$ cat config.mk
export PLATFORM = asap7
export DESIGN_NAME = lcd_phy_param
export DESIGN_NICKNAME = d
export VERILOG_FILES = /design/src/rtl/lcd_phy_param.sv
export SDC_FILE = /design/constraint.sdc
export NUM_CORES = 1
export LEC_CHECK = 0
export BUFFER_PORTS_ARGS = -buffer_cell BUFx2_ASAP7_75t_R
export CAP_MARGIN = 30
export CORE_UTILIZATION = 35
export CORNER = TC
export CTS_BUF_LIST = BUFx4_ASAP7_75t_R
export DETAILED_ROUTE_END_ITERATION = 8
export GPL_ROUTABILITY_DRIVEN = 0
export GPL_TIMING_DRIVEN = 0
export SYNTH_ARGS = -nofsm -noshare
export SYNTH_HDL_FRONTEND = slang
export SYNTH_SLANG_ARGS = --single-unit
$ cat constraint.sdc
# times in ps, capacitances in fF
create_clock -name clk -period 585 [get_ports clk]
set_input_delay 58.5 -clock clk [delete_from_list [all_inputs] [get_ports clk]]
set_output_delay 58.5 -clock clk [all_outputs]
set_load 2 [all_outputs]
$ cat src/rtl/lcd_phy_param.sv
// lcd_phy_param: HD44780-class LCD pin driver with 4/8-bit bus and parametrised timing.
// Define LCD_PWRUP_WAIT_EN to insert a T_PWRUP_CYC power-up wait ahead of the init sequence.
module lcd_phy_param #(
   parameter int BUS_WIDTH   = 4,
   parameter int CNT_W       = 20,
   parameter int T_E_CYC     = 24,
   parameter int T_GAP_CYC   = 100,
   parameter int T_CMD_CYC   = 4000,
   parameter int T_LONG_CYC  = 82000,
   parameter int T_INIT1_CYC = 250000,
   parameter int T_INIT2_CYC = 10000,
   parameter int T_PWRUP_CYC = 750000
) (
   input  logic                 clk,
   input  logic                 reset,
   input  logic                 do_init,
   input  logic                 do_send_data,
   input  logic [7:0]           data_to_send,
   input  logic                 lcdrs_in,
   output logic                 busy,
   output logic                 ready,
   output logic                 init_done,
   output logic                 send_data_done,
   output logic                 lcde,
   output logic                 lcdrs,
   output logic                 lcdrw,
   output logic [BUS_WIDTH-1:0] lcddat
);
   typedef enum logic [2:0] {IDLE, PWRUP, SETUP, STROBE, GAP, WAIT} state_t;
   localparam bit W4 = (BUS_WIDTH == 4);
   localparam logic [2:0] LAST = W4 ? 3'd3 : 3'd2;
   if (BUS_WIDTH != 4 && BUS_WIDTH != 8) begin : g_bad_width
      $error("lcd_phy_param: BUS_WIDTH must be 4 or 8");
   end
   state_t state, nxt;
   logic [CNT_W-1:0] cnt, tlen, wlen;
   logic [2:0] step, nxt_step;
   logic [7:0] byte_l, nxt_byte;
   logic [BUS_WIDTH-1:0] dat;
   logic rs_l, nxt_rs, init_l, nxt_init, lo, nxt_lo;
   logic t_end, long_w, init_fin, send_fin;
   assign lcdrw = 1'b0;
   // clear/home commands need the long settle time
   assign long_w = !rs_l && byte_l[7:2] == 6'd0 && byte_l[1:0] != 2'd0;
   assign wlen = init_l ? (step == 3'd0 ? CNT_W'(T_INIT1_CYC) :
                           step == 3'd1 ? CNT_W'(T_INIT2_CYC) : CNT_W'(T_CMD_CYC)) :
                 long_w ? CNT_W'(T_LONG_CYC) : CNT_W'(T_CMD_CYC);
   assign tlen = state == STROBE ? CNT_W'(T_E_CYC) :
                 state == GAP    ? CNT_W'(T_GAP_CYC) :
                 state == PWRUP  ? CNT_W'(T_PWRUP_CYC) :
                 state == SETUP  ? CNT_W'(1) : wlen;
   assign t_end = cnt == tlen - CNT_W'(1);
   always_comb begin
      nxt      = state;
      nxt_step = step;
      nxt_lo   = lo;
      nxt_init = init_l;
      nxt_byte = byte_l;
      nxt_rs   = rs_l;
      init_fin = 1'b0;
      send_fin = 1'b0;
      case (state)
         IDLE:
            if (do_init || do_send_data) begin
               nxt_init = do_init;
               nxt_step = 3'd0;
               nxt_lo   = 1'b0;
               nxt_byte = data_to_send;
               nxt_rs   = lcdrs_in;
`ifdef LCD_PWRUP_WAIT_EN
               nxt      = do_init ? PWRUP : SETUP;
`else
               nxt      = SETUP;
`endif
            end
         PWRUP:  if (t_end) nxt = SETUP;
         SETUP:  nxt = STROBE;
         STROBE: if (t_end) nxt = (!init_l && W4 && !lo) ? GAP : WAIT;
         GAP:
            if (t_end) begin
               nxt    = SETUP;
               nxt_lo = 1'b1;
            end
         WAIT:
            if (t_end) begin
               if (init_l && step != LAST) begin
                  nxt      = SETUP;
                  nxt_step = step + 3'd1;
               end else begin
                  nxt      = IDLE;
                  init_fin = init_l;
                  send_fin = !init_l;
               end
            end
         default: nxt = IDLE;
      endcase
   end
   // pin value for the SETUP being entered, from the next-cycle context
   assign dat = nxt_init ? BUS_WIDTH'(W4 ? (nxt_step == 3'd3 ? 8'h02 : 8'h03) : 8'h30) :
                BUS_WIDTH'(W4 ? {4'h0, nxt_lo ? nxt_byte[3:0] : nxt_byte[7:4]} : nxt_byte);
   always_ff @(posedge clk) begin
      if (!reset) begin
         state          <= IDLE;
         cnt            <= '0;
         step           <= 3'd0;
         byte_l         <= 8'd0;
         rs_l           <= 1'b0;
         init_l         <= 1'b0;
         lo             <= 1'b0;
         busy           <= 1'b0;
         ready          <= 1'b0;
         init_done      <= 1'b0;
         send_data_done <= 1'b0;
         lcde           <= 1'b0;
         lcdrs          <= 1'b0;
         lcddat         <= '0;
      end else begin
         state          <= nxt;
         cnt            <= (nxt != state || state == IDLE) ? '0 : cnt + CNT_W'(1);
         step           <= nxt_step;
         byte_l         <= nxt_byte;
         rs_l           <= nxt_rs;
         init_l         <= nxt_init;
         lo             <= nxt_lo;
         busy           <= nxt != IDLE;
         ready          <= init_fin | (ready & ~(state == IDLE & do_init));
         init_done      <= init_fin;
         send_data_done <= send_fin;
         lcde           <= nxt == STROBE;
         lcdrs          <= nxt == SETUP ? (!nxt_init && nxt_rs) : nxt == PWRUP ? 1'b0 : lcdrs;
         lcddat         <= nxt == SETUP ? dat : nxt == PWRUP ? '0 : lcddat;
      end
   end
endmodule

==> results of run 1 <==
-- where the power goes --
group | total, W | leakage, nW | switching (W) | internal, W
combinational | 0.0000869 | 31.3 | 0.0000457 | 0.0000412
sequential | 0.000106 | 10.4 | 0.00000342 | 0.000103
clock | 0.0000515 | 0.878 | 0.0000335 | 0.0000180
-- final cells by class --
class	instances	area (um^2)
Fill cell	616	75.15
Multi-Input combinational cell	255	27.73
Sequential cell	47	13.71
Tap cell	82	2.391
Buffer	22	1.662
Timing Repair Buffer	21	1.531
Inverter	31	1.371
Clock buffer	5	0.5103
Clock inverter	3	0.2479
Tie cell	1	0.04374
-- metal layers --
metal	wire length, um	GRT usage (%)	share of wire (%)	vias up
M1	-	-	-	1316
M2	395	15.14	44	1796
M3	433	12.24	48	132
M4	57	1.522	6.3	14
M5	13	1.067	1.4	0
M6	0	0	0	0
M7	0	0	0	-
-- per-stage QoR --
stage	total power, W	hold WS, ps
after CTS	0.0002455	20.18
after detailed placement	0.0001970	67.25
after global routing	0.0002527	19.86
after global placement	0.0001967	67.34
after floorplan	0.0001843	66.49
final	0.0002445	21.25
-- worst paths after layout --
kind / endpoint / from / slack [ps]
setup reg to reg: cnt[19] / cnt[4] / 126
hold reg to reg: lcdrs / lcdrs / 66
setup / recovery: cnt[19] / cnt[4] / 126
hold / removal: byte_l[4] / data_to_send[4] / 21
-- sequential cells by signal, summed over array words and instances (netlist names) --
signal	flops
busy	1
state	3
lo	1
step	3
byte_l	8
lcde	1
send_data_done	1
ready	1
rs_l	1
init_l	1
init_done	1
lcddat	4
lcdrs	1
cnt	20
-- cells in the mapped netlist (all sizes together) (2+ instances only) --
library cell  count
AND4             10
OR4               4
OR2              17
NOR3              4
OAI21             6
AOI21            11
AND5              7
XOR2              3
OR3              18
NOR2              8
AO33              2
AO22              2
OA211            15
OA21             15
AOI221            2
OA31              5
AO32              4
AND3             34
XNOR2             7
NAND2            31
AO21             11
AO221             3
AND2             25
BUF              22
AOI211            4
DFFHQN           47
INV              31
AO211             2
-- placed cells by master (no fill, tap or decap), drive strengths merged --
cell,netlist,layout
BUF,22,48
DFFHQN,47,47
AND3,34,34
INV,31,34
NAND2,31,31
AND2,25,25
OR3,18,18
OR2,17,17
OA211,15,15
OA21,15,15
AO21,11,11
AOI21,11,11
AND4,10,10
NOR2,8,8
XNOR2,7,7
AND5,7,7
OAI21,6,6
OA31,5,5
OR4,4,4
AO32,4,4
NOR3,4,4
AOI211,4,4
AO221,3,3
XOR2,3,3
AO22,2,2
AOI221,2,2
AO211,2,2
AO33,2,2
NAND3,1,1
AO31,1,1
OA22,1,1
OA221,1,1
OR5,1,1
TIELO,1,1
-- critical path: stages, from the launching register on --
cell and delay (ps):
DFFHQNx1 73, OR5x1 68, OR4x1 60, OR3x1 49
OR3x1 44, OR3x1 43, OR3x1 41, OR2x2 31
XNOR2x1 14, AND2x4 20
-- kinds of logic (layout without fill, tap and decap cells) --
family	count (synthesis)	after routing	share of synthesized area, %
simple gates	160	160	34.03
flops	47	47	30.79
compound gates	85	85	24.63
xor+xnor	10	10	3.636
buf+inv	53	82	6.813
other cells	1	1	0.09826
==> out/metrics.cfg, run 1 <==
[place]
placed_area_um2 = 48.43
dpl.hpwl_um = 695.3
numPortBuffers = 21
pre_cts_ws_ps = 129.5
post-place-cells = 459

[synthesis]
synth_top_area_cell = DFFHQNx1
netlist_area_um2 = 44.51
ys_types = 42
sequential_fraction_of_the_synthesis_area_pct = 30.79
synth_top_cells_by_area = DFFHQNx1, AND3x1, NAND2x1
postSynthAreaPerCell_um2 = 0.1250
syn-instance-count = 356
dominantRegCellSynth = DFFHQNx1
post-synth-top-area-fraction_pct = 30.79
async_flop_share_pct = 0
yosys_warnings = 1
synth_fp_nets = 369
postSynthRegisterBits = 47

[critical_path]
worst-endpoint-arrival_ps = 507
critPathRequiredTime_ps = 633
setup.worst_path.start_class = flip-flop
ff2ff_path_depth = 9
type_of_destination_of_the_critical_path = flip-flop
worst-setup-path-type = reg2reg
worst-path-max-fanout = 6

[floorplanning]
top_level_ports = 24
row_count = 41
initial_utilization_pct = 35.80
design.core.area_um2 = 124.3
y_dimension_of_the_die_um = 13.28
die_area_um2 = 176.3
die_width_um = 13.28

[timing]
hold_viol = 0
fin_setup_tns_ps = 0
setup_viol = 0
maxSlewHeadroom_pct = 78.66
fin_ws_ps = 125.7
fmaxAchievable_mhz = 2177
timing.clock.skew_ps = 4.282
timing.final.crit_share_pct = 78.52
final-max-slew-violation-count = 0
max_slew.worst_pin.slew_ps = 68.29
final.min_clock_period_ps = 459.3
setup_repair_after_global_routing_missed_its_margin = false

[global_routing]
grt_first_pass_wirelength_um = 1425
grt_max_degree = 16
grt_pass1_vias = 3000
total_overflow_reported_by_the_global_router = 0
global_route.usage.total_pct = 6.168

[clock_network]
post_cts_hold_buffer_count = 0
clock-sinks = 47
post_cts.repair.setup_buffers = 0
worst_skew_pair.late_latency_ps = 59
tritoncts.num_buffers = 5
cts.repair.resized = 0
root_buffer = BUFx4
tritoncts_clock_tree = built
h_tree_levels = 2
clock_path_buffers = 2
clk_transition_reported_paths_ps = 29

[pwr]
total_leakage_power_nw = 42.61
pwr_density_cell_nw_per_um2 = 4971
max-vdd-ir-drop_uv = 2733

[final_layout]
fin_util_pct = 39.56
layout-drive-gt1-share_pct = 38.44
diodes = 0
syn_to_layout_area_delta_pct = 10.51
final_nets = 397
fin_area_um2 = 49.19
fin_cells = 467

[detailed_routing]
drtIter0Drc = 63
drt_drc_violations_left = 0
detail_route.first_pass.iterations = 4
post_drt_wl_per_cell_um = 1.927
post_drt_via_cell_ratio = 6.976
postRouteWirelength_um = 900
dr_total_vias = 3258
ant_nets = 0

[hold_path]
hp-class = in2reg
min_path_cells = 3

[run]
max-cap-violations = 0

[status]
run_status = complete, no violations

(Power assumes the default switching activity.)
==> run 2: changes to the inputs <==
==> constraint.sdc (replaced) <==
# times in ps, capacitances in fF
create_clock -name clk -period 470 [get_ports clk]
set_input_delay 47 -clock clk [delete_from_list [all_inputs] [get_ports clk]]
set_output_delay 47 -clock clk [all_outputs]
set_load 2 [all_outputs]
==> out/metrics.cfg, run 2 (synthesis results as in run 1) <==
[place]
post-place-cells = 459  ; unchanged
pre_cts_ws_ps = 14.48  ; was 129.5 ps
placed_area_um2 = 48.43  ; unchanged
dpl.hpwl_um = 695.3  ; unchanged
numPortBuffers = 21  ; unchanged

[final_layout]
layout-drive-gt1-share_pct = 39.23  ; was 38.44%
final_common_cell = DFFHQNx1  ; unchanged
number_of_filler_instances_in_the_final_layout = 617  ; was 616
final_cell_mix = DFFHQNx1, BUFx2, AND3x1  ; unchanged
fin_cells = 472  ; was 467
syn_to_layout_area_delta_pct = 11.50  ; was 10.51%
reg.largest.list = cnt (20), byte_l (8), lcddat (4)  ; unchanged
registers.top_by_ff_count = cnt  ; unchanged
diodes = 0  ; unchanged
final_nets = 402  ; was 397
fin_area_um2 = 49.63  ; was 49.19 um^2
largest_reg_flops = 20  ; unchanged

[global_routing]
total_overflow_reported_by_the_global_router = 0  ; unchanged
grt_util_m2_pct = 15.14  ; unchanged
grt-busiest-layer = M2  ; unchanged
grt_first_pass_wirelength_um = 1425  ; unchanged
grt_max_degree = 16  ; unchanged
global_route.usage.total_pct = 6.168  ; unchanged
m4_usage_pct = 1.522  ; unchanged
use_m3_pct = 12.24  ; unchanged
grt_pass1_vias = 3000  ; unchanged

[detailed_routing]
postRouteWirelength_um = 896  ; was 900 um
post_drt_via_cell_ratio = 6.930  ; was 6.976
ant_nets = 0  ; unchanged
dr_total_vias = 3271  ; was 3258
drtIter0Drc = 57  ; was 63
post_drt_wl_per_cell_um = 1.898  ; was 1.927 um
drt_drc_violations_left = 0  ; unchanged
detail_route.first_pass.iterations = 3  ; was 4

[pwr]
max-vdd-ir-drop_uv = 3397  ; was 2733 uV
pwr_density_cell_nw_per_um2 = 6129  ; was 4971 nW/um^2
register_share_of_total_power_pct = 43.4  ; about the same
report.power.total_w = 0.0003042  ; was 0.0002445 W
relative_contribution_of_combinational_cells_to_total_power_pct = 35.7  ; was 35.6%
power_switching_share_pct = 33.65  ; was 33.76%
power_report.internal_total_w = 0.0002018  ; was 0.0001619 W
p_clk_share_pct = 20.9  ; was 21.0%
total_switching_power_w = 0.0001023  ; was 0.00008256 W
total_leakage_power_nw = 43.62  ; was 42.61 nW

[timing]
final.min_clock_period_ps = 452.2  ; was 459.3 ps
setup_viol = 0  ; unchanged
hold_viol = 0  ; unchanged
max_slew.worst_pin.slew_ps = 68.64  ; was 68.29 ps
final-max-slew-violation-count = 0  ; unchanged
timing.clock.skew_ps = 4.029  ; was 4.282 ps
maxSlewHeadroom_pct = 78.55  ; was 78.66%
fin_ws_ps = 17.81  ; was 125.7 ps
setup_repair_after_global_routing_missed_its_margin = false  ; unchanged
fmaxAchievable_mhz = 2211  ; was 2177 MHz
fin_setup_tns_ps = 0  ; unchanged
timing.final.crit_share_pct = 96.21  ; was 78.52%

[critical_path]
type_of_destination_of_the_critical_path = flip-flop  ; unchanged
critPathRequiredTime_ps = 518  ; was 633 ps
worst-endpoint-arrival_ps = 500  ; was 507 ps
worst-path-max-fanout = 6  ; unchanged
worst-setup-path-type = reg2reg  ; unchanged
setup.worst_path.start_class = flip-flop  ; unchanged

[floorplanning]
row_count = 41  ; unchanged
die_width_um = 13.28  ; unchanged
initial_utilization_pct = 35.80  ; unchanged
design.core.area_um2 = 124.3  ; unchanged
y_dimension_of_the_die_um = 13.28  ; unchanged
top_level_ports = 24  ; unchanged
die_area_um2 = 176.3  ; unchanged

[clock_network]
tritoncts_clock_tree = built  ; unchanged
clk_transition_reported_paths_ps = 29  ; about the same
root_buffer = BUFx4  ; unchanged
clock-sinks = 47  ; unchanged
h_tree_levels = 2  ; unchanged
tritoncts.num_buffers = 5  ; unchanged
clock_path_buffers = 2  ; unchanged
worst_skew_pair.late_latency_ps = 59  ; about the same

[hold_path]
hp-class = in2reg  ; unchanged

[run]
max-cap-violations = 0  ; unchanged

[status]
run_status = complete, no violations  ; unchanged

run 2: critical path, stage by stage, from the launching register on:
cell and delay (ps):
DFFHQNx1 71, OR5x1 64, OR4x1 60, OR3x1 49, OR3x1 44, OR3x1 43, OR3x1 41, OR2x2 31
XNOR2x1 14, AND2x4 20
run 2: timing repair:
action,CTS,global route
setup endpoints to repair,0,1
setup buffers,0,5
hold buffers,0,0
gates resized for setup,0,0
run 2: power groups by stage:
stage | combinational [W] | sequential [W] | clock, W
after global routing | 0.000114 | 0.000132 | 0.0000691
after CTS | 0.000108 | 0.000132 | 0.0000653
final | 0.000109 | 0.000132 | 0.0000637
after floorplan | 0.0000926 | 0.000137 | 0
after global placement | 0.000107 | 0.000137 | 0
after detailed placement | 0.000108 | 0.000137 | 0
run 2: final cells by class:
type,count,area (um^2),share of cell area (%)
clock buffers,5,0.5103,1.028
clock inverters,3,0.2479,0.4994
repair buffers,26,1.968,3.966
multi-input cells,255,27.73,55.88
inverters,31,1.371,2.761
well taps,82,2.391,4.818
flip-flops and latches,47,13.71,27.61
tie cells,1,0.04374,0.08813
plain buffers,22,1.662,3.349
run 2: layer usage:
layer  wire length (um)  part of all wire [%]  vias up
M7                    0                     0        -
M1                    -                     -     1327
M6                    0                     0        0
M5                   13                   1.5        0
M3                  424                    47      123
M2                  400                    45     1807
M4                   58                   6.5       14
run 2: worst paths after layout:
| path | slack [ps] | from | endpoint | cells after the start |
|---|---|---|---|---|
| setup / recovery | 18 | cnt[1] | cnt[19] | 9 |
| hold / removal | 10 | data_to_send[4] | byte_l[4] | 3 |
| setup reg to reg | 18 | cnt[1] | cnt[19] | 9 |
| hold reg to reg | 67 | lcdrs | lcdrs | 2 |
run 2: metrics by stage:
stage	utilization, %	hold WS, ps
4_1_cts	39.56	8.681
6_report	39.92	9.813
5_1_grt	39.92	8.360
3_5_place_dp	38.95	67.25
3_3_place_gp	38.95	67.34
2_1_floorplan	-	58.31
==> run 3: changes to the inputs <==
--- a/config.mk
+++ b/config.mk
@@ -7,12 +7,13 @@
 export LEC_CHECK = 0
 export BUFFER_PORTS_ARGS = -buffer_cell BUFx2_ASAP7_75t_R
 export CAP_MARGIN = 30
-export CORE_UTILIZATION = 35
+export CORE_UTILIZATION = 51
 export CORNER = TC
 export CTS_BUF_LIST = BUFx4_ASAP7_75t_R
 export DETAILED_ROUTE_END_ITERATION = 8
 export GPL_ROUTABILITY_DRIVEN = 0
 export GPL_TIMING_DRIVEN = 0
+export PLACE_DENSITY = 0.71
 export SYNTH_ARGS = -nofsm -noshare
 export SYNTH_HDL_FRONTEND = slang
 export SYNTH_SLANG_ARGS = --single-unit
==> out/metrics.cfg, run 3 (synthesis results as in run 1) <==
[status]
run_status = complete, no violations  ; unchanged

[floorplanning]
design.core.area_um2 = 85.26  ; was 124.3 um^2
initial_utilization_pct = 52.21  ; was 35.80%
row_count = 34  ; was 41
y_dimension_of_the_die_um = 11.34  ; was 13.28 um
die_area_um2 = 128.6  ; was 176.3 um^2
die_width_um = 11.34  ; was 13.28 um
top_level_ports = 24  ; unchanged

[timing]
setup_repair_after_global_routing_missed_its_margin = false  ; unchanged
fmaxAchievable_mhz = 2162  ; was 2211 MHz
maxSlewHeadroom_pct = 76.78  ; was 78.55%
final-max-slew-violation-count = 0  ; unchanged
setup_viol = 0  ; unchanged
fin_ws_ps = 7.501  ; was 17.81 ps
max_slew.worst_pin.slew_ps = 74.29  ; was 68.64 ps
timing.final.crit_share_pct = 98.40  ; was 96.21%
final.min_clock_period_ps = 462.5  ; was 452.2 ps
hold_viol = 0  ; unchanged
fin_setup_tns_ps = 0  ; unchanged
timing.clock.skew_ps = 4.664  ; was 4.029 ps

[run]
max-cap-violations = 0  ; unchanged

[detailed_routing]
post_drt_via_cell_ratio = 7.334  ; was 6.930
dr_total_vias = 3315  ; was 3271
drt_drc_violations_left = 0  ; unchanged
post_drt_wl_per_cell_um = 1.925  ; was 1.898 um
postRouteWirelength_um = 870  ; was 896 um
detail_route.first_pass.iterations = 4  ; was 3
ant_nets = 0  ; unchanged
drtIter0Drc = 80  ; was 57

[critical_path]
worst-endpoint-arrival_ps = 511  ; was 500 ps
critPathRequiredTime_ps = 518  ; about the same
type_of_destination_of_the_critical_path = flip-flop  ; unchanged
critPathTopFamily = simple AND/OR/NAND/NOR gates  ; unchanged
setup.worst_path.start_class = flip-flop  ; unchanged
worst-setup-path-type = reg2reg  ; unchanged
worst-path-max-fanout = 6  ; unchanged
timing.critical_path.slowest_cell_delay_ps = 74  ; was 71 ps
cp_slowest_cell = DFFHQNx1  ; unchanged
worstPathCellList = OR5x1 > OR4x1 > OR3x1 > OR3x1 > OR3x1 > OR3x1 > OR2x2 > XNOR2x1 > AND2x4  ; unchanged
worst-path-buf-inv = 0  ; unchanged
crit_path_frequent_cell = OR3x1  ; unchanged

[final_layout]
largest_reg_flops = 20  ; unchanged
layout-drive-gt1-share_pct = 38.28  ; was 39.23%
layout.area.seq_um2 = 13.71  ; unchanged
final_nets = 397  ; was 402
final_cell_mix = DFFHQNx1, BUFx2, AND3x1  ; unchanged
registers.top_by_ff_count = cnt  ; unchanged
reg.largest.list = cnt (20), byte_l (8), lcddat (4)  ; unchanged
fin_util_pct = 57.06  ; was 39.92%
diodes = 0  ; unchanged
footprint_of_the_multi_input_gates_um2 = 27.73  ; unchanged
final_common_cell = DFFHQNx1  ; unchanged
syn_to_layout_area_delta_pct = 9.302  ; was 11.50%
fin_area_um2 = 48.65  ; was 49.63 um^2
number_of_filler_instances_in_the_final_layout = 489  ; was 617

[clock_network]
clock-sinks = 47  ; unchanged
post_cts_hold_buffer_count = 0  ; unchanged
worst_skew_pair.late_latency_ps = 59  ; about the same
tritoncts_clock_tree = built  ; unchanged
root_buffer = BUFx4  ; unchanged
clk_transition_reported_paths_ps = 28  ; was 29 ps
post_cts.repair.setup_buffers = 0  ; unchanged
h_tree_levels = 2  ; unchanged
cts.repair.resized = 0  ; unchanged
clock_path_buffers = 2  ; unchanged
tritoncts.num_buffers = 5  ; unchanged

[global_routing]
total_overflow_reported_by_the_global_router = 0  ; unchanged
grt_max_degree = 14  ; was 16
global_route.usage.total_pct = 8.575  ; was 6.168%
grt_first_pass_wirelength_um = 1401  ; was 1425 um
grt_pass1_vias = 3041  ; was 3000

[pwr]
total_leakage_power_nw = 42.44  ; was 43.62 nW
max-vdd-ir-drop_uv = 2000  ; was 3397 uV
pwr_density_cell_nw_per_um2 = 6146  ; was 6129 nW/um^2

[place]
dpl.hpwl_um = 685.1  ; was 695.3 um
numPortBuffers = 21  ; unchanged
placed_area_um2 = 48.03  ; was 48.43 um^2
pre_cts_ws_ps = 16.77  ; was 14.48 ps

[hold_path]
hp-class = in2reg  ; unchanged

[run 3: worst min-delay path, stage by stage]
cell and delay, ps:
BUFx2 15, NAND2x1 14, AOI21x1 10
[run 3: worst paths after layout]
path	start	endpoint	depth (start not counted)	slack (ps)
setup reg to reg	cnt[4]	cnt[19]	9	8
hold / removal	data_to_send[0]	byte_l[0]	3	12
setup / recovery	cnt[4]	cnt[19]	9	8
hold reg to reg	lcdrs	lcdrs	2	66
[run 3: per-stage QoR]
| step | total power (W) | hold slack (ps) | std cells |
|---|---|---|---|
| after global placement | 0.0002442 | 67.09 | 445 |
| final | 0.0002990 | 11.91 | 452 |
| after CTS | 0.0002986 | 13.23 | 452 |
| after global routing | 0.0003075 | 10.66 | 452 |
| after detailed placement | 0.0002448 | 67.19 | 445 |
| after floorplan | 0.0002293 | 58.31 | 356 |
[run 3: routing by layer]
metal  track usage [%]  wire (um)  vias up
M1                   -          -     1315
M2               20.77        348     1781
M3               17.20        422      193
M4               1.992         79       24
M5               1.599         19        2
M6                   0          0        0
M7                   0          0        -
[run 3: cell type report]
cell class	instances	area share [%]
inverters	31	2.817
multi-input cells	255	57.00
well taps	68	4.076
tie cells	1	0.08990
repair buffers	21	3.147
clock buffers	5	1.049
clock inverters	2	0.2397
plain buffers	22	3.416
flip-flops and latches	47	28.17
[run 3: power by group]
part           internal, W  switching [W]  leakage [nW]  total [W]
clock network    0.0000206      0.0000381         0.699  0.0000587
logic            0.0000513      0.0000567          31.3   0.000108
registers         0.000128     0.00000434          10.4   0.000132
